## config.mk

```make
export PLATFORM = ihp-sg13g2
export DESIGN_NAME = seg7_card_decoder
export DESIGN_NICKNAME = d
export VERILOG_FILES = /design/src/rtl/seg7_card_decoder.sv
export SDC_FILE = /design/constraint.sdc
export NUM_CORES = 1
export LEC_CHECK = 0
export ABC_CLOCK_PERIOD_IN_PS = 2300
export BUFFER_PORTS_ARGS = -buffer_cell sg13g2_buf_2
export CAP_MARGIN = 20
export CORE_ASPECT_RATIO = 1.4
export CORE_UTILIZATION = 55
export DETAILED_ROUTE_END_ITERATION = 8
export HOLD_SLACK_MARGIN = 0.03
export PLACE_DENSITY = 0.82
export SYNTH_ARGS = -nofsm -noshare
export SYNTH_HDL_FRONTEND = slang
export SYNTH_SLANG_ARGS = --single-unit
```

## constraint.sdc

```tcl
create_clock -name clk -period 2.3 [get_ports clk]
set_input_delay 0.115 -clock clk [delete_from_list [all_inputs] [get_ports clk]]
set_output_delay 0.115 -clock clk [all_outputs]
set_load 0.05 [all_outputs]
```

## src/rtl/seg7_card_decoder.sv

```systemverilog
// Recovers card codes and baccarat scores from six active-low 7-segment buses.
// Optional invalid-pattern checking is enabled by defining SEG7DEC_ERRCHK_EN.
module seg7_card_decoder #(
    parameter int unsigned STABLE_CNT = 3
) (
    input  logic       clk,
    input  logic       reset,
    input  logic [6:0] HEX0,
    input  logic [6:0] HEX1,
    input  logic [6:0] HEX2,
    input  logic [6:0] HEX3,
    input  logic [6:0] HEX4,
    input  logic [6:0] HEX5,
    output logic [3:0] pcard1_out,
    output logic [3:0] pcard2_out,
    output logic [3:0] pcard3_out,
    output logic [3:0] dcard1_out,
    output logic [3:0] dcard2_out,
    output logic [3:0] dcard3_out,
    output logic [3:0] pscore_out,
    output logic [3:0] dscore_out,
    output logic       update,
    output logic       valid,
    output logic       err,
    output logic [2:0] err_digit
);

    localparam logic [3:0] STABLE = 4'(STABLE_CNT);

    logic [2:0] idx;
    logic [3:0] cand [0:5];
    logic [3:0] cnt  [0:5];
    logic [3:0] card [0:5];
    logic [5:0] seen;
    logic       card_chg;

    logic [6:0] sample;
    logic [3:0] code;
    logic [3:0] cnt_next;
    logic       accept;
    logic       changed;

    function automatic logic [3:0] decode(input logic [6:0] pat);
        case (pat)
            7'b1111111: decode = 4'd0;
            7'b0001000: decode = 4'd1;
            7'b0100100: decode = 4'd2;
            7'b0110000: decode = 4'd3;
            7'b0011001: decode = 4'd4;
            7'b0010010: decode = 4'd5;
            7'b0000010: decode = 4'd6;
            7'b1111000: decode = 4'd7;
            7'b0000000: decode = 4'd8;
            7'b0010000: decode = 4'd9;
            7'b1000000: decode = 4'd10;
            7'b1100001: decode = 4'd11;
            7'b0011000: decode = 4'd12;
            7'b0001001: decode = 4'd13;
`ifdef SEG7DEC_ERRCHK_EN
            default:    decode = 4'd15;
`else
            default:    decode = 4'd0;
`endif
        endcase
    endfunction

    function automatic logic [4:0] card_value(input logic [3:0] c);
        card_value = (c >= 4'd1 && c <= 4'd9) ? {1'b0, c} : 5'd0;
    endfunction

    function automatic logic [3:0] hand_score(input logic [3:0] c1, input logic [3:0] c2,
                                              input logic [3:0] c3);
        logic [4:0] sum;
        sum = card_value(c1) + card_value(c2) + card_value(c3);
        if (sum >= 5'd20)      sum = sum - 5'd20;
        else if (sum >= 5'd10) sum = sum - 5'd10;
        hand_score = sum[3:0];
    endfunction

    always_comb begin
        sample = '1;
        case (idx)
            3'd0:    sample = HEX0;
            3'd1:    sample = HEX1;
            3'd2:    sample = HEX2;
            3'd3:    sample = HEX3;
            3'd4:    sample = HEX4;
            3'd5:    sample = HEX5;
            default: sample = '1;
        endcase
    end

    // Acceptance fires on every sample whose count sits at STABLE; re-accepting
    // the same code is harmless because update only reports a value change.
    always_comb begin
        code     = decode(sample);
        cnt_next = 4'd1;
        if (code == cand[idx])
            cnt_next = (cnt[idx] >= STABLE) ? STABLE : cnt[idx] + 4'd1;
        accept  = (cnt_next == STABLE);
        changed = accept && (code != card[idx]);
    end

    always_ff @(posedge clk) begin
        if (reset) begin
            idx      <= '0;
            seen     <= '0;
            card_chg <= 1'b0;
            for (int unsigned i = 0; i < 6; i++) begin
                cand[i] <= '0;
                cnt[i]  <= '0;
                card[i] <= '0;
            end
        end else begin
            idx       <= (idx == 3'd5) ? 3'd0 : idx + 3'd1;
            cand[idx] <= code;
            cnt[idx]  <= cnt_next;
            card_chg  <= changed;
            if (accept) begin
                card[idx] <= code;
                seen[idx] <= 1'b1;
            end
        end
    end

`ifdef SEG7DEC_ERRCHK_EN
    always_ff @(posedge clk) begin
        if (reset) begin
            err       <= 1'b0;
            err_digit <= '0;
        end else if (accept && code == 4'd15 && !err) begin
            err       <= 1'b1;
            err_digit <= idx;
        end
    end
`else
    assign err       = 1'b0;
    assign err_digit = '0;
`endif

    always_ff @(posedge clk) begin
        if (reset) begin
            pscore_out <= '0;
            dscore_out <= '0;
            update     <= 1'b0;
            valid      <= 1'b0;
        end else begin
            pscore_out <= hand_score(card[0], card[1], card[2]);
            dscore_out <= hand_score(card[3], card[4], card[5]);
            update     <= card_chg;
            valid      <= (&seen) && !err;
        end
    end

    assign pcard1_out = card[0];
    assign pcard2_out = card[1];
    assign pcard3_out = card[2];
    assign dcard1_out = card[3];
    assign dcard2_out = card[4];
    assign dcard3_out = card[5];

endmodule

```

## ihp-sg13g2_excerpts/config.mk

```make
# Excerpt of ihp-sg13g2/config.mk
# A value set with ?= is a default, which the design's own settings replace.
export DONT_USE_CELLS += \
sg13g2_lgcp_1 \
sg13g2_sighold \
sg13g2_slgcp_1 \
sg13g2_dfrbp_2
export IO_PLACER_V ?= Metal2
export IO_PLACER_H ?= Metal3
export MIN_ROUTING_LAYER    ?= Metal2
export MAX_ROUTING_LAYER    ?= Metal5
```

## ihp-sg13g2_excerpts/tech.lef

```lef
# Excerpt of ihp-sg13g2/lef/sg13g2_tech.lef
LAYER Metal1
  TYPE ROUTING ;
  DIRECTION HORIZONTAL ;
  PITCH 0.42 ;
  WIDTH 0.16 ;
END Metal1
LAYER Metal2
  TYPE ROUTING ;
  DIRECTION VERTICAL ;
  PITCH 0.48 ;
  WIDTH 0.20 ;
END Metal2
LAYER Metal3
  TYPE ROUTING ;
  DIRECTION HORIZONTAL ;
  PITCH 0.42 ;
  WIDTH 0.20 ;
END Metal3
LAYER Metal4
  TYPE ROUTING ;
  DIRECTION VERTICAL ;
  PITCH 0.48 ;
  WIDTH 0.20 ;
END Metal4
LAYER Metal5
  TYPE ROUTING ;
  DIRECTION HORIZONTAL ;
  PITCH 0.42 ;
  WIDTH 0.20 ;
END Metal5
# Excerpt of ihp-sg13g2/lef/sg13g2_stdcell.lef
SITE CoreSite
  CLASS CORE ;
  SIZE 0.48 BY 3.78 ;
END CoreSite
```

## ihp-sg13g2_excerpts/setRC.tcl

```tcl
# Excerpt of ihp-sg13g2/setRC.tcl
# kohm/um and pF/um, for estimates until the routed wires are extracted.
set_layer_rc -layer Metal2 -resistance 2.53519E-03 -capacitance 1.69121E-04
set_layer_rc -layer Metal3 -resistance 1.54329E-03 -capacitance 1.82832E-04
set_layer_rc -layer Metal4 -resistance 6.31424E-04 -capacitance 1.66454E-04
set_layer_rc -layer Metal5 -resistance 6.84051E-04 -capacitance 8.57431E-05
set_wire_rc -signal -resistance 2.07259E-03 -capacitance 1.73072E-04
set_wire_rc -clock -resistance 2.48603E-03 -capacitance 1.44812E-04
```

## ihp-sg13g2_excerpts/cells.lib

```liberty
/* Parts of the Liberty data used for synthesis and timing (excerpt, values as in the source). It
   holds, for a selection of cell families, the type with the most instances after synthesis of the
   first run. Some cells of the worst setup path after synthesis of the first run are included. Some
   of that path's arcs have their delay table, with only the index points near the path's slews and
   loads. Where several tables fit an arc's edges, the slowest sets its delay; tables that set no
   delay on this path are left out. Everything else is left out. */
/* ihp-sg13g2/lib/sg13g2_stdcell_typ_1p20V_25C.lib */
library (sg13g2_stdcell_typ_1p20V_25C) {
  delay_model : table_lookup;
  capacitive_load_unit (1,pf);
  leakage_power_unit : "1pW";
  time_unit : "1ns";
  voltage_unit : "1V";
  nom_temperature : 25;
  nom_voltage : 1.2;
  operating_conditions (sg13g2_stdcell_typ_1p20V_25C) {
    process : 1;
    temperature : 25;
    voltage : 1.2;
  }
  lu_table_template (TIMING_DELAY_7x7ds1) {
    variable_1 : input_net_transition;
    variable_2 : total_output_net_capacitance;
  }
  cell (sg13g2_a221oi_1) {
    area : 14.5152;
    pin (Y) {
      direction : "output";
      function : "!((A1*A2)+(B1*B2)+C1)";
      timing () {
        related_pin : "B1";
        timing_sense : negative_unate;
        timing_type : combinational;
        when : "(A1 * !A2 * B2 * !C1)";
        cell_rise (TIMING_DELAY_7x7ds1) {
          index_1 ("0.0186, 0.0966");
          index_2 ("0.001, 0.0234");
          values ( \
            "0.0954356, 0.296232", \
            "0.122105, 0.32595" \
          );
        }
      }
    }
    pin (A1) {
      direction : "input";
      capacitance : 0.00296655;
    }
    pin (A2) {
      direction : "input";
      capacitance : 0.00300247;
    }
    pin (B1) {
      direction : "input";
      capacitance : 0.00292453;
    }
    pin (B2) {
      direction : "input";
      capacitance : 0.00302059;
    }
    pin (C1) {
      direction : "input";
      capacitance : 0.0028559;
    }
  }
  cell (sg13g2_buf_4) {
    area : 14.5152;
    pin (X) {
      direction : "output";
      function : "A";
      timing () {
        related_pin : "A";
        timing_sense : positive_unate;
        timing_type : combinational;
        cell_rise (TIMING_DELAY_7x7ds1) {
          index_1 ("0.0186, 0.0966, 0.174");
          index_2 ("0.001, 0.0936, 0.156");
          values ( \
            "0.0708627, 0.146472, 0.190494", \
            "0.112562, 0.189354, 0.233147", \
            "0.142069, 0.221334, 0.264958" \
          );
        }
      }
    }
    pin (A) {
      direction : "input";
      capacitance : 0.00370215;
    }
  }
  cell (sg13g2_dfrbpq_1) {
    area : 48.9888;
    cell_leakage_power : 510.516;
    pin (Q) {
      direction : "output";
      function : "IQ";
      timing () {
        related_pin : "CLK";
        timing_sense : non_unate;
        timing_type : rising_edge;
        cell_rise (TIMING_DELAY_7x7ds1) {
          index_1 ("0.0186, 0.0966");
          index_2 ("0.001, 0.0234");
          values ( \
            "0.156312, 0.221556", \
            "0.193883, 0.259702" \
          );
        }
      }
    }
    pin (CLK) {
      direction : "input";
      capacitance : 0.00276968;
    }
    pin (D) {
      direction : "input";
      capacitance : 0.00141962;
    }
    pin (RESET_B) {
      direction : "input";
      capacitance : 0.00508666;
    }
    ff (IQ,IQN) {
      clear : "RESET_B'";
      clocked_on : "CLK";
      next_state : "D";
    }
  }
  cell (sg13g2_nand2_1) {
    area : 7.2576;
    cell_leakage_power : 81.2456;
    pin (Y) {
      direction : "output";
      function : "!(A*B)";
    }
    pin (A) {
      direction : "input";
      capacitance : 0.00288593;
    }
    pin (B) {
      direction : "input";
      capacitance : 0.00297812;
    }
  }
  cell (sg13g2_nor2_1) {
    area : 7.2576;
    cell_leakage_power : 82.9235;
    pin (Y) {
      direction : "output";
      function : "!(A+B)";
    }
    pin (A) {
      direction : "input";
      capacitance : 0.00304068;
    }
    pin (B) {
      direction : "input";
      capacitance : 0.00291906;
    }
  }
  cell (sg13g2_xor2_1) {
    area : 14.5152;
    pin (X) {
      direction : "output";
      function : "(A^B)";
      timing () {
        related_pin : "B";
        timing_sense : non_unate;
        timing_type : combinational;
        cell_rise (TIMING_DELAY_7x7ds1) {
          index_1 ("0.0186, 0.0966");
          index_2 ("0.001, 0.0234");
          values ( \
            "0.0503842, 0.183117", \
            "0.0767082, 0.215298" \
          );
        }
      }
    }
    pin (A) {
      direction : "input";
      capacitance : 0.00574527;
    }
    pin (B) {
      direction : "input";
      capacitance : 0.00513561;
    }
  }
}
```

The excerpt's cells in the synthesized netlist of the first run
{ "synth_cell_usage": {"columns": ["cell", "count", "area_um2"], "rows": [
  ["dfrbpq_1", 100, 4898.9],
  ["nor2_1", 82, 595.1],
  ["nand2_1", 62, 450.0],
  ["a221oi_1", 23, 333.8],
  ["xor2_1", 11, 159.7],
  ["buf_4", 6, 87.1],
  ["other types (30)", 431, 4618.7],
  ["all cells", 715, 11143.3]
]} }

Slew, load and delay along the worst setup path after synthesis of the first run
OpenSTA, ideal clock, no wires.
{ "synth_launch": {"path_kind": "reg2reg", "launch_clock_arrival_ns": 0.0000} }
{ "synth_arcs": {"columns": ["cell", "arc", "edge_in_out", "input_slew_ns", "load_cap_pF", "arc_delay_ns"], "rows": [
  ["dfrbpq_1", "CLK -> Q", "rise -> rise", 0.0000, 0.0087, 0.1698],
  ["buf_8", "A -> X", "rise -> rise", 0.0467, 0.0372, 0.0838],
  ["nor2b_2", "B_N -> Y", "rise -> rise", 0.0330, 0.0068, 0.1027],
  ["buf_4", "A -> X", "rise -> rise", 0.0471, 0.0298, 0.1098],
  ["a221oi_1", "B2 -> Y", "rise -> fall", 0.0474, 0.0026, 0.0679],
  ["buf_2", "A -> X", "fall -> fall", 0.0792, 0.0248, 0.1218],
  ["nor4_1", "A -> Y", "fall -> rise", 0.0515, 0.0064, 0.1915],
  ["a22oi_1", "A2 -> Y", "rise -> fall", 0.1710, 0.0059, 0.1232],
  ["mux2_1", "A0 -> X", "fall -> fall", 0.0771, 0.0136, 0.1631],
  ["xor2_1", "B -> X", "fall -> rise", 0.0657, 0.0086, 0.1122],
  ["and4_1", "B -> X", "rise -> rise", 0.1013, 0.0118, 0.1987],
  ["buf_8", "A -> X", "rise -> rise", 0.0728, 0.0306, 0.0938],
  ["nand3b_1", "B -> Y", "rise -> fall", 0.0310, 0.0026, 0.0698],
  ["buf_2", "A -> X", "fall -> fall", 0.0572, 0.0210, 0.1061],
  ["a221oi_1", "B1 -> Y", "fall -> rise", 0.0455, 0.0014, 0.1083]
]} }
{ "synth_path_end": {"arrival_time_ns": 1.8224, "required_ns": 2.1616, "setup_slack_ns": 0.3392} }

==> results.tsv, run 1 <==
stage	metric	value	unit
layout	Layout Nets	1007	
pwr	Reg power frac	52.7	%
layout	diode count	0	
placed_design	Post-DP HPWL	18.7	mm
floorplanning	Core Region	20000	sq um
pwr	P_int	0.00373	W
timing	Final Hold Fails	0	
grt	first-pass GRT wire length	37.8	mm
pwr	part of the power in combinational logic	13.0	%
worst_setup_path	WS Path Type	flop to flop	
floorplanning	die height	203	um
layout	area occupied by multi-input gates	5570	sq um
drt	Post-route DRC	0	
floorplanning	Horiz. Die Dim	155	um
clocking	htree depth	4	
placed_design	Post-Place Setup Slack	-37.0	ps
grt	GRT overflow	0	
pwr	Leak	461	nW
clocking	CTS Buf Count	17	
drt	wire per inst	25.3	um
clocking	clock sink total	100	
worst_setup_path	critical path peak fanout	6	
drt	wire length on Metal2	13.2	mm
timing	worst slew pin tran	300	ps
layout	fill count	972	
placed_design	placed instance count	920	
timing	Tcrit/Tclk final	96.9	%
timing	setup ws final	71.5	ps
timing	Setup violations, final	0	
yosys	ys flop type	dfrbpq_1	
yosys	number of synthesized register bits	100	
layout	fin cells	973	
worst_hold_path	HP Class	flop to flop	
floorplanning	Die ar.	31600	sq um
placed_design	gpl congestion	0.581	
pwr	Max VDD drop	5.15	mV
drt	Top Layer Used	Metal5	
timing	min cycle time layout	2230	ps
timing	relative slew slack	88.1	%
timing	max-fanout violation count	1	
floorplanning	Cell Rows	44	
grt	initial antenna violation count	0	
grt	All-Layer GR Usage	10.5	%
floorplanning	I/O Pins	82	
outcome	status	finished, violations left	
pwr	clock power share	34.3	%
clocking	CTS Buffer Depth	2	
run	Max Cap Viol	0	
worst_setup_path	Worst Setup SP	idx[2]	
pwr	PwrDens	333	nW/um^2
drt	DR vias/cell	6.01	
worst_setup_path	Setup crit start kind	flop	
worst_setup_path	Worst setup endpoint	card[5][3]	
yosys	Cell variety after synth	36	
layout	most common cell after layout, fill and taps aside	tiehi	
worst_setup_path	Req. time, crit path	2480	ps
layout	Register Area	4900	sq um
layout	most frequent cells in the layout	100 x tiehi, 98 x dfrbpq_1, 91 x buf_2	
worst_setup_path	R2R setup slack	70	ps
placed_design	Port Buffers	77	
worst_setup_path	R2R depth	12	
yosys	Mapped Area	11100	sq um
clocking	CTS clock-pin slew for the worst setup and hold paths	30	ps
drt	via count	5845	
drt	routed wl Metal4	1.86	mm
worst_setup_path	endpoint class of the critical path	flop	
timing	Achievable Freq	449	MHz
drt	drt first pass iters	6	
yosys	Synth Area per Inst	15.6	sq um
layout	share of layout cells above drive strength 1	14.5	%
drt	Metal3 Routed Length	9.52	mm
clocking	CTS root buf	buf_8	
grt	largest net degree at the start of global routing	17	
yosys	synth warn	1	
yosys	Seq/Total Area, Yosys	44.0	%
worst_setup_path	worst flop-to-flop path endpoint	card[5][3]	
timing	Worst Clk Skew	13.2	ps
timing	max-slew violation count	0	
worst_setup_path	Worst EP arrival	2400	ps
outcome	violated checks	max-fanout violations	
drt	Starting DRT DRC Count	438	
timing	sum of negative setup slack	0	ps
worst_setup_path	worst r2r src	idx[2]	
pwr	Net Sw Power	0.000884	W
clocking	CTS tree	built	
drt	Final ANT Viol Nets	0	
floorplanning	# Taps	0	
layout	Area Overhead vs Synth	24.3	%
timing	unrepaired setup endpoints after global routing	yes	
timing	Hold Slack	260	ps
yosys	Post-Syn Instances	715	
floorplanning	Starting Density	55.8	%
grt	vias in the first global route	5567	
drt	WL final	24.6	mm
pwr	switching share of power	19.2	%
clocking	worst skew pair latency	300	ps
-- stage by stage --
stage               utilization, %  power, W  area (sq um)
detailed placement            63.7   0.00297         12700
global placement              63.7   0.00296         12700
finish                        69.4   0.00461         13900
CTS                           68.3   0.00458         13600
global route                  69.4   0.00475         13900
floorplan                        -   0.00282         11900
-- how the worst min path moves through the flow --
stage	startpoint	to	slack [ps]	cells past startpoint
3_3_place_gp	card_chg	update	250	1
5_1_grt	card_chg	update	260	1
2_1_floorplan	card_chg	update	250	1
6_report	card_chg	update	260	1
4_1_cts	card_chg	update	260	1
3_5_place_dp	card_chg	update	250	1
-- power by group through the flow --
stage | combinational (W) | sequential (W) | clock (W)
after CTS | 0.000542 | 0.00243 | 0.00160
after detailed placement | 0.000523 | 0.00245 | 0
after global placement | 0.000514 | 0.00245 | 0
after global routing | 0.000649 | 0.00243 | 0.00166
final | 0.000600 | 0.00243 | 0.00158
after floorplan | 0.000373 | 0.00245 | 0
-- cells by family (layout without fill, tap and decap cells) --
group / Yosys count / count (layout) / synth area share [%]
flip-flops: 100 / 100 / 44.0
multiplexers: 40 / 40 / 7.41
AND/OR/NAND/NOR: 319 / 319 / 24.7
AO/OA/AOI/OAI: 140 / 140 / 12.9
buffers and inverters: 78 / 234 / 6.24
other: 2 / 104 / 0.130
XOR/XNOR: 36 / 36 / 4.69
-- cell type report --
class	count	area share, %
clock buffers	17	5.41
clock inverters	12	0.472
inverters	21	0.864
multi-input cells	535	40.2
flip-flops and latches	100	35.4
tie cells	104	5.45
repair buffers	184	12.2
-- critical path: stages, from the launching register on --
cell and delay [ps]:
dfrbpq_1 230, buf_2 140, nor3_1 70, a22oi_1 160, nor2b_2 210, nor3_1 70, mux2_1 130, a221oi_1 200
xor2_1 190, and4_2 260, nand3b_1 140, buf_1 140, mux2_1 140
-- metal layers --
layer   track usage [%]  vias up
Metal1                -     2965
Metal2             28.5     2610
Metal3             14.2      268
Metal4            0.748        2
Metal5                0        -
-- synth_stat cells, types with 2 or more instances --
cell        n  share of area, %
inv_1      19              0.93
nor2_1     82               5.3
o21ai_1    42               3.4
or2_1       2              0.16
mux4_1      5               1.7
a21o_1      3              0.34
buf_1      33               2.1
nand2b_1   17               1.4
xnor2_1    25               3.3
and2_1     26               2.1
nand3_1    24               2.0
mux2_1     35               5.7
nand4_1     6              0.59
and4_1      4              0.52
a22oi_1    19               1.8
nor3_1     38               3.1
buf_8       6               1.3
inv_2       2              0.13
a21oi_1    53               4.3
nor2b_1    35               2.8
nor2b_2     3              0.34
nand2_1    62               4.0
nor4_1      6              0.59
buf_4       6              0.78
a221oi_1   23               3.0
dfrbpq_1  100                44
nor2_2      2              0.20
nand3b_1    7              0.80
and3_1      2              0.23
xor2_1     11               1.4
buf_2      12              0.98
-- sequential cells by signal (all words and copies together), names as in the netlist --
signal	flops
valid	1
dscore_out	4
idx	3
cnt	16
update	1
seen	6
pscore_out	4
card	32
cand	32
card_chg	1
-- timing repair --
action | 4_1_cts | 5_1_grt
endpoints found under the hold margin | 3 | 0
endpoints found under the setup margin | 26 | 55
hold buffers | 1 | 0
resized for setup | 6 | 19
pin swaps | 3 | 9
gates cloned | 0 | 0
setup buffers | 4 | 19
(Power assumes the default switching activity.)
==> inputs of run 2 (changes only) <==
- ABC_CLOCK_PERIOD_IN_PS: 2300 -> 2330
- SLEW_MARGIN: unset -> 20
- clock period: 2.3 -> 2.33 ns (I/O delays scaled with it)
==> run 2 against run 1 <==
- the flow still finishes with violations (max-fanout violations)
- sequential share of layout area grew 0.34 points
- utilization shrank 0.63 points
- via count is essentially flat
- sequential power is essentially flat
- highest routed layer unchanged
- critical path type unchanged
- final cell count shrank 0.92%
- combinational power shrank 5.8%
- power shrank 1.8%
==> results.tsv, run 2 (synthesis results as in run 1) <==
stage	metric	value	unit	change
layout	diode count	0		unchanged
clocking	CTS root buf	buf_8		unchanged
floorplanning	Core Region	20000	sq um	unchanged
layout	fill count	1008		was 972
drt	Starting DRT DRC Count	492		was 438
outcome	violated checks	max-fanout violations		unchanged
clocking	CTS Buffer Depth	2		unchanged
placed_design	gpl congestion	0.576		was 0.581
timing	min cycle time layout	2190	ps	was 2230 ps
drt	DR vias/cell	6.07		was 6.01
drt	Final ANT Viol Nets	0		unchanged
clocking	clock sink total	100		unchanged
timing	relative slew slack	88.7	%	was 88.1%
worst_setup_path	WS Path Type	flop to flop		unchanged
worst_setup_path	Slowest-stage cell, CP	and4_2		unchanged
drt	WL final	24.4	mm	was 24.6 mm
clocking	CTS clock-pin slew for the worst setup and hold paths	30	ps	about the same
outcome	status	finished, violations left		unchanged
pwr	clock power share	34.6	%	was 34.3%
layout	Finished Core Util	68.8	%	was 69.4%
floorplanning	Horiz. Die Dim	155	um	unchanged
pwr	Max VDD drop	6.24	mV	was 5.15 mV
timing	worst slew pin tran	284	ps	was 300 ps
worst_setup_path	Worst EP arrival	2380	ps	was 2400 ps
worst_setup_path	crit-path cells	buf_4 > buf_1 > nand3_1 > a221oi_1 > buf_8 > buf_1 > and4_1 > a22oi_1 > mux2_1 > xor2_1 > and4_2 > nand3b_1 > buf_2 > mux2_1		was buf_2 > nor3_1 > a22oi_1 > nor2b_2 > nor3_1 > mux2_1 > a221oi_1 > xor2_1 > and4_2 > nand3b_1 > buf_1 > mux2_1
worst_setup_path	CP peak stage delay	250	ps	was 260 ps
layout	most frequent cells in the layout	100 x tiehi, 97 x dfrbpq_1, 89 x buf_2		was 100 x tiehi, 98 x dfrbpq_1, 91 x buf_2
layout	fin cells	964		was 973
timing	max-slew violation count	0		unchanged
run	Max Cap Viol	0		unchanged
timing	Worst Clk Skew	9.74	ps	was 13.2 ps
worst_hold_path	HP Class	flop to flop		unchanged
floorplanning	Starting Density	55.8	%	unchanged
grt	first-pass GRT wire length	38.1	mm	was 37.8 mm
drt	via count	5848		was 5845
pwr	Net Sw Power	0.000863	W	was 0.000884 W
grt	largest net degree at the start of global routing	17		unchanged
pwr	switching share of power	19.0	%	was 19.2%
drt	wire per inst	25.3	um	about the same
timing	Setup violations, final	0		unchanged
grt	All-Layer GR Usage	10.6	%	was 10.5%
worst_setup_path	Setup crit start kind	flop		unchanged
layout	Layout Nets	998		was 1007
clocking	CTS Buf Count	17		unchanged
placed_design	Post-DP HPWL	18.9	mm	was 18.7 mm
floorplanning	Cell Rows	44		unchanged
timing	Achievable Freq	456	MHz	was 449 MHz
worst_setup_path	endpoint class of the critical path	flop		unchanged
clocking	worst skew pair latency	300	ps	about the same
layout	share of layout cells above drive strength 1	14.2	%	was 14.5%
worst_setup_path	critical path peak fanout	8		was 6
pwr	Leak	461	nW	about the same
layout	most common cell after layout, fill and taps aside	tiehi		unchanged
layout	Largest regs	cand: 32 flops, card: 32 flops, cnt: 16 flops		unchanged
timing	max-fanout violation count	1		unchanged
pwr	part of the power in combinational logic	12.5	%	was 13.0%
grt	vias in the first global route	5556		was 5567
placed_design	Port Buffers	77		unchanged
worst_setup_path	Req. time, crit path	2510	ps	was 2480 ps
grt	initial antenna violation count	0		unchanged
floorplanning	Die ar.	31600	sq um	unchanged
pwr	PwrDens	330	nW/um^2	was 333 nW/um^2
floorplanning	I/O Pins	82		unchanged
layout	Area Overhead vs Synth	23.2	%	was 24.3%
clocking	htree depth	4		unchanged
timing	Final Hold Fails	0		unchanged
drt	drt first pass iters	5		was 6
floorplanning	# Taps	0		unchanged
pwr	Reg power frac	53.0	%	was 52.7%
timing	Tcrit/Tclk final	94.2	%	was 96.9%
drt	Post-route DRC	0		unchanged
placed_design	placed instance count	921		was 920
pwr	P_int	0.00367	W	was 0.00373 W
grt	GRT overflow	0		unchanged
clocking	CTS tree	built		unchanged
floorplanning	die height	203	um	unchanged
-- run 2: cell types whose count changed in the layout (fill, tap and decap cells not counted), sizes merged --
cell	delta
buf	-9
-- run 2: final cells by class --
| cell class | count | area (sq um) | area share [%] |
|---|---|---|---|
| inverter | 21 | 120 | 0.872 |
| timing repair buffer | 175 | 1570 | 11.5 |
| tie | 104 | 755 | 5.50 |
| clock buffer | 17 | 749 | 5.46 |
| sequential | 100 | 4900 | 35.7 |
| multi-input combinational | 535 | 5560 | 40.5 |
| clock inverter | 12 | 65.3 | 0.476 |
-- run 2: timing repair --
item,in CTS,in global routing
setup buffers,2,11
hold buffers,1,0
setup endpoints to repair,15,54
hold endpoints to repair,3,0
pin swaps,2,11
gates resized for setup,3,19
-- run 2: layer usage --
layer   routed length (um)  global-route usage [%]
Metal5                   2                       0
Metal4                2040                   0.423
Metal3                9420                    14.1
Metal2               12900                    29.5
-- run 2: final timing paths --
kind,from,endpoint,slack [ps],cells after the start
hold reg to reg,card_chg,update,270,1
setup / recovery,idx[1],card[5][1],140,14
hold / removal,card_chg,update,270,1
setup reg to reg,idx[1],card[5][1],140,14
-- run 2: worst max-delay path: cells and delay by family, from the launching register on --
family                    cells  cell delay, ps
AOI/OAI and AO/OA             2             280
buffers and inverters         5             560
muxes                         2             300
and+or+nand+nor               4             610
DFF                           1             220
xor gates and xnor gates      1             110
-- run 2: metrics by stage --
step / power, W / instance area [sq um] / setup slack, ps / hold WS [ps] / TNS (ps)
floorplan: 0.00278 / 11900 / 369 / 246 / 0
global placement: 0.00291 / 12700 / 15.9 / 249 / 0
detailed placement: 0.00292 / 12700 / -31.6 / 265 / -134
CTS: 0.00449 / 13500 / 3.31 / 273 / 0
global route: 0.00466 / 13700 / -49.0 / 282 / -208
finish: 0.00453 / 13700 / 136 / 272 / 0
-- run 2: power by group through the flow --
stage          clock network (W)  registers [W]  logic (W)
2_1_floorplan                  0        0.00242   0.000368
3_3_place_gp                   0        0.00242   0.000490
3_5_place_dp                   0        0.00242   0.000497
4_1_cts                  0.00159        0.00240   0.000510
5_1_grt                  0.00165        0.00240   0.000614
6_report                 0.00157        0.00240   0.000565
==> inputs of run 3 (changes only) <==
- CORE_UTILIZATION: 55 -> 48
- GPL_ROUTABILITY_DRIVEN: unset -> 0
- PLACE_DENSITY: 0.82 -> 0.73
- SETUP_SLACK_MARGIN: unset -> 0.15
==> run 3 against run 2 <==
- the flow still finishes with violations (max-fanout violations)
- non-clock buffer count is 24 higher
- critical path depth stayed put
- critical path type unchanged
- critical endpoint is now card[2][0]
- power is 1.9% higher
- combinational power is 15% higher
- sequential share of layout area is 0.90 points lower
- utilization is 6.9 points lower
- register-to-register slack worse by 60 ps
- via count hardly changed
- clock skew is 5.0 ps lower
- design area is 2.6% higher
- flip-flop and latch count stayed put
- maximum frequency is 2.6% lower
==> results.tsv, run 3 (synthesis results as in run 1) <==
stage	metric	value	unit	change
pwr	Reg power frac	51.9	%	was 53.0%
worst_setup_path	Worst EP arrival	2410	ps	was 2380 ps
layout	post-route cell area	14100	sq um	was 13700 sq um
drt	drt first pass iters	4		was 5
timing	worst slew pin tran	577	ps	was 284 ps
clocking	clock sink total	100		unchanged
pwr	switching share of power	19.3	%	was 19.0%
timing	max-slew violation count	0		unchanged
drt	Final ANT Viol Nets	0		unchanged
layout	most frequent cells in the layout	100 x tiehi, 97 x dfrbpq_1, 94 x buf_2		was 100 x tiehi, 97 x dfrbpq_1, 89 x buf_2
grt	vias in the first global route	5566		was 5556
placed_design	placed instance count	930		was 921
worst_setup_path	most used cell, CP	a221oi_1		
drt	Post-route DRC	0		unchanged
timing	Final Hold Fails	0		unchanged
floorplanning	Core Region	22800	sq um	was 20000 sq um
placed_design	Port Buffers	77		unchanged
pwr	clock power share	34.0	%	was 34.6%
worst_setup_path	crit-path cells	buf_8 > nand2b_1 > nand3_1 > a221oi_1 > buf_2 > nor3_2 > mux2_1 > a221oi_1 > xor2_1 > and4_2 > buf_8 > nand3b_1 > buf_4 > a221oi_1		was buf_4 > buf_1 > nand3_1 > a221oi_1 > buf_8 > buf_1 > and4_1 > a22oi_1 > mux2_1 > xor2_1 > and4_2 > nand3b_1 > buf_2 > mux2_1
pwr	Net Sw Power	0.000890	W	was 0.000863 W
clocking	worst skew pair latency	300	ps	about the same
floorplanning	Die ar.	35300	sq um	was 31600 sq um
clocking	htree depth	4		unchanged
timing	min cycle time layout	2250	ps	was 2190 ps
drt	Starting DRT DRC Count	404		was 492
layout	most common cell after layout, fill and taps aside	tiehi		unchanged
grt	first-pass GRT wire length	37.2	mm	was 38.1 mm
layout	Layout Nets	1022		was 998
grt	All-Layer GR Usage	9.39	%	was 10.6%
placed_design	Post-DP HPWL	18.9	mm	about the same
placed_design	area post-placement	12800	sq um	was 12700 sq um
timing	Tcrit/Tclk final	96.7	%	was 94.2%
timing	Setup violations, final	0		unchanged
timing	Worst Clk Skew	4.76	ps	was 9.74 ps
floorplanning	die height	215	um	was 203 um
clocking	CTS root buf	buf_8		unchanged
pwr	Max VDD drop	3.19	mV	was 6.24 mV
grt	largest net degree at the start of global routing	17		unchanged
worst_setup_path	Slowest-stage cell, CP	and4_2		unchanged
worst_hold_path	HP Class	primary input to flop		was flop to flop
clocking	CTS clock-pin slew for the worst setup and hold paths	30	ps	about the same
clocking	CTS Buf Count	17		unchanged
drt	wire per inst	24.6	um	was 25.3 um
timing	unrepaired setup endpoints after global routing	yes		
worst_setup_path	critical path peak fanout	8		unchanged
floorplanning	Starting Density	48.9	%	was 55.8%
timing	relative slew slack	77.0	%	was 88.7%
drt	routed wl Metal4	1.91	mm	was 2.04 mm
drt	Metal3 Routed Length	9.70	mm	was 9.42 mm
pwr	P_int	0.00372	W	was 0.00367 W
worst_setup_path	WS Path Type	flop to flop		unchanged
worst_setup_path	endpoint class of the critical path	flop		unchanged
timing	max-fanout violation count	1		unchanged
worst_setup_path	Setup crit start kind	flop		unchanged
floorplanning	I/O Pins	82		unchanged
worst_setup_path	Req. time, crit path	2480	ps	was 2510 ps
grt	initial antenna violation count	0		unchanged
drt	wire length on Metal2	12.7	mm	was 12.9 mm
clocking	CTS Buffer Depth	2		unchanged
grt	GRT overflow	0		unchanged
drt	via count	5853		was 5848
pwr	PwrDens	328	nW/um^2	was 330 nW/um^2
drt	DR vias/cell	5.92		was 6.07
drt	WL final	24.3	mm	was 24.4 mm
outcome	status	finished, violations left		unchanged
run	Max Cap Viol	0		unchanged
clocking	CTS tree	built		unchanged
layout	fill count	1230		was 1008
pwr	Leak	614	nW	was 461 nW
layout	Largest regs	cand: 32 flops, card: 32 flops, cnt: 16 flops		unchanged
timing	Hold Slack	156	ps	was 272 ps
layout	share of layout cells above drive strength 1	16.8	%	was 14.2%
clocking	CTS Hold Bufs	0		was 1
layout	fin cells	988		was 964
layout	Area Overhead vs Synth	26.4	%	was 23.2%
timing	Achievable Freq	444	MHz	was 456 MHz
floorplanning	# Taps	0		unchanged
pwr	Pwr Total	0.00462	W	was 0.00453 W
layout	diode count	0		unchanged
outcome	violated checks	max-fanout violations		unchanged
worst_setup_path	CP peak stage delay	270	ps	was 250 ps
pwr	part of the power in combinational logic	14.1	%	was 12.5%
floorplanning	Horiz. Die Dim	164	um	was 155 um
floorplanning	Cell Rows	47		was 44
[run 3: critical path: cells and delay by family (launching register included)]
kind | cells | cell delay (ps)
xor gates and xnor gates | 1 | 190
buffers and inverters | 4 | 480
AOI/OAI and AO/OA | 3 | 510
and+or+nand+nor | 5 | 570
DFF | 1 | 220
muxes | 1 | 130
[run 3: power groups by stage]
stage,Clock (W),Combinational [W],Sequential (W)
final,0.00157,0.000650,0.00240
after global routing,0.00165,0.000704,0.00240
after CTS,0.00158,0.000561,0.00240
after detailed placement,0,0.000515,0.00242
after global placement,0,0.000510,0.00242
after floorplan,0,0.000368,0.00242
[run 3: path summary, 6_finish.rpt]
check / end / cells after the start / slack, ps / from
worst max-delay path: card[2][0] / 14 / 80 / idx[0]
worst min-delay path: cand[1][3] / 3 / 160 / reset
worst max register to register: card[2][0] / 14 / 80 / idx[0]
worst min register to register: update / 1 / 260 / card_chg
[run 3: final cells by class]
cell class              count  area (sq um)  area share [%]
repair buffers            199          1820            12.9
flip-flops and latches    100          4900            34.8
clock buffers              17           749            5.32
inverters                  21           118           0.837
tie cells                 104           755            5.36
clock inverters            12          65.3           0.464
multi-input cells         535          5670            40.3
[run 3: per-layer routing]
| metal | global-route usage (%) | vias to the layer above | share of wire [%] |
|---|---|---|---|
| Metal1 | - | 2986 | - |
| Metal2 | 25.4 | 2610 | 52 |
| Metal3 | 12.9 | 255 | 40 |
| Metal4 | 0.686 | 2 | 7.8 |
| Metal5 | 0 | - | 0.074 |
[run 3: through the flow]
step / setup WS, ps / TNS [ps] / utilization (%)
finish: 77.2 / 0 / 61.9
global route: -65.4 / -1200 / 61.9
CTS: 141 / 0 / 60.8
detailed placement: -19.5 / -21.4 / 56.3
global placement: -2.77 / -2.77 / 56.3
floorplan: 369 / 0 / -
[run 3: what timing repair did]
action,in CTS,in global routing
pin swaps,8,20
cloned,0,0
endpoints found under the setup margin,51,55
setup buffers,17,12
hold endpoints to repair,0,0
resized for setup,17,27
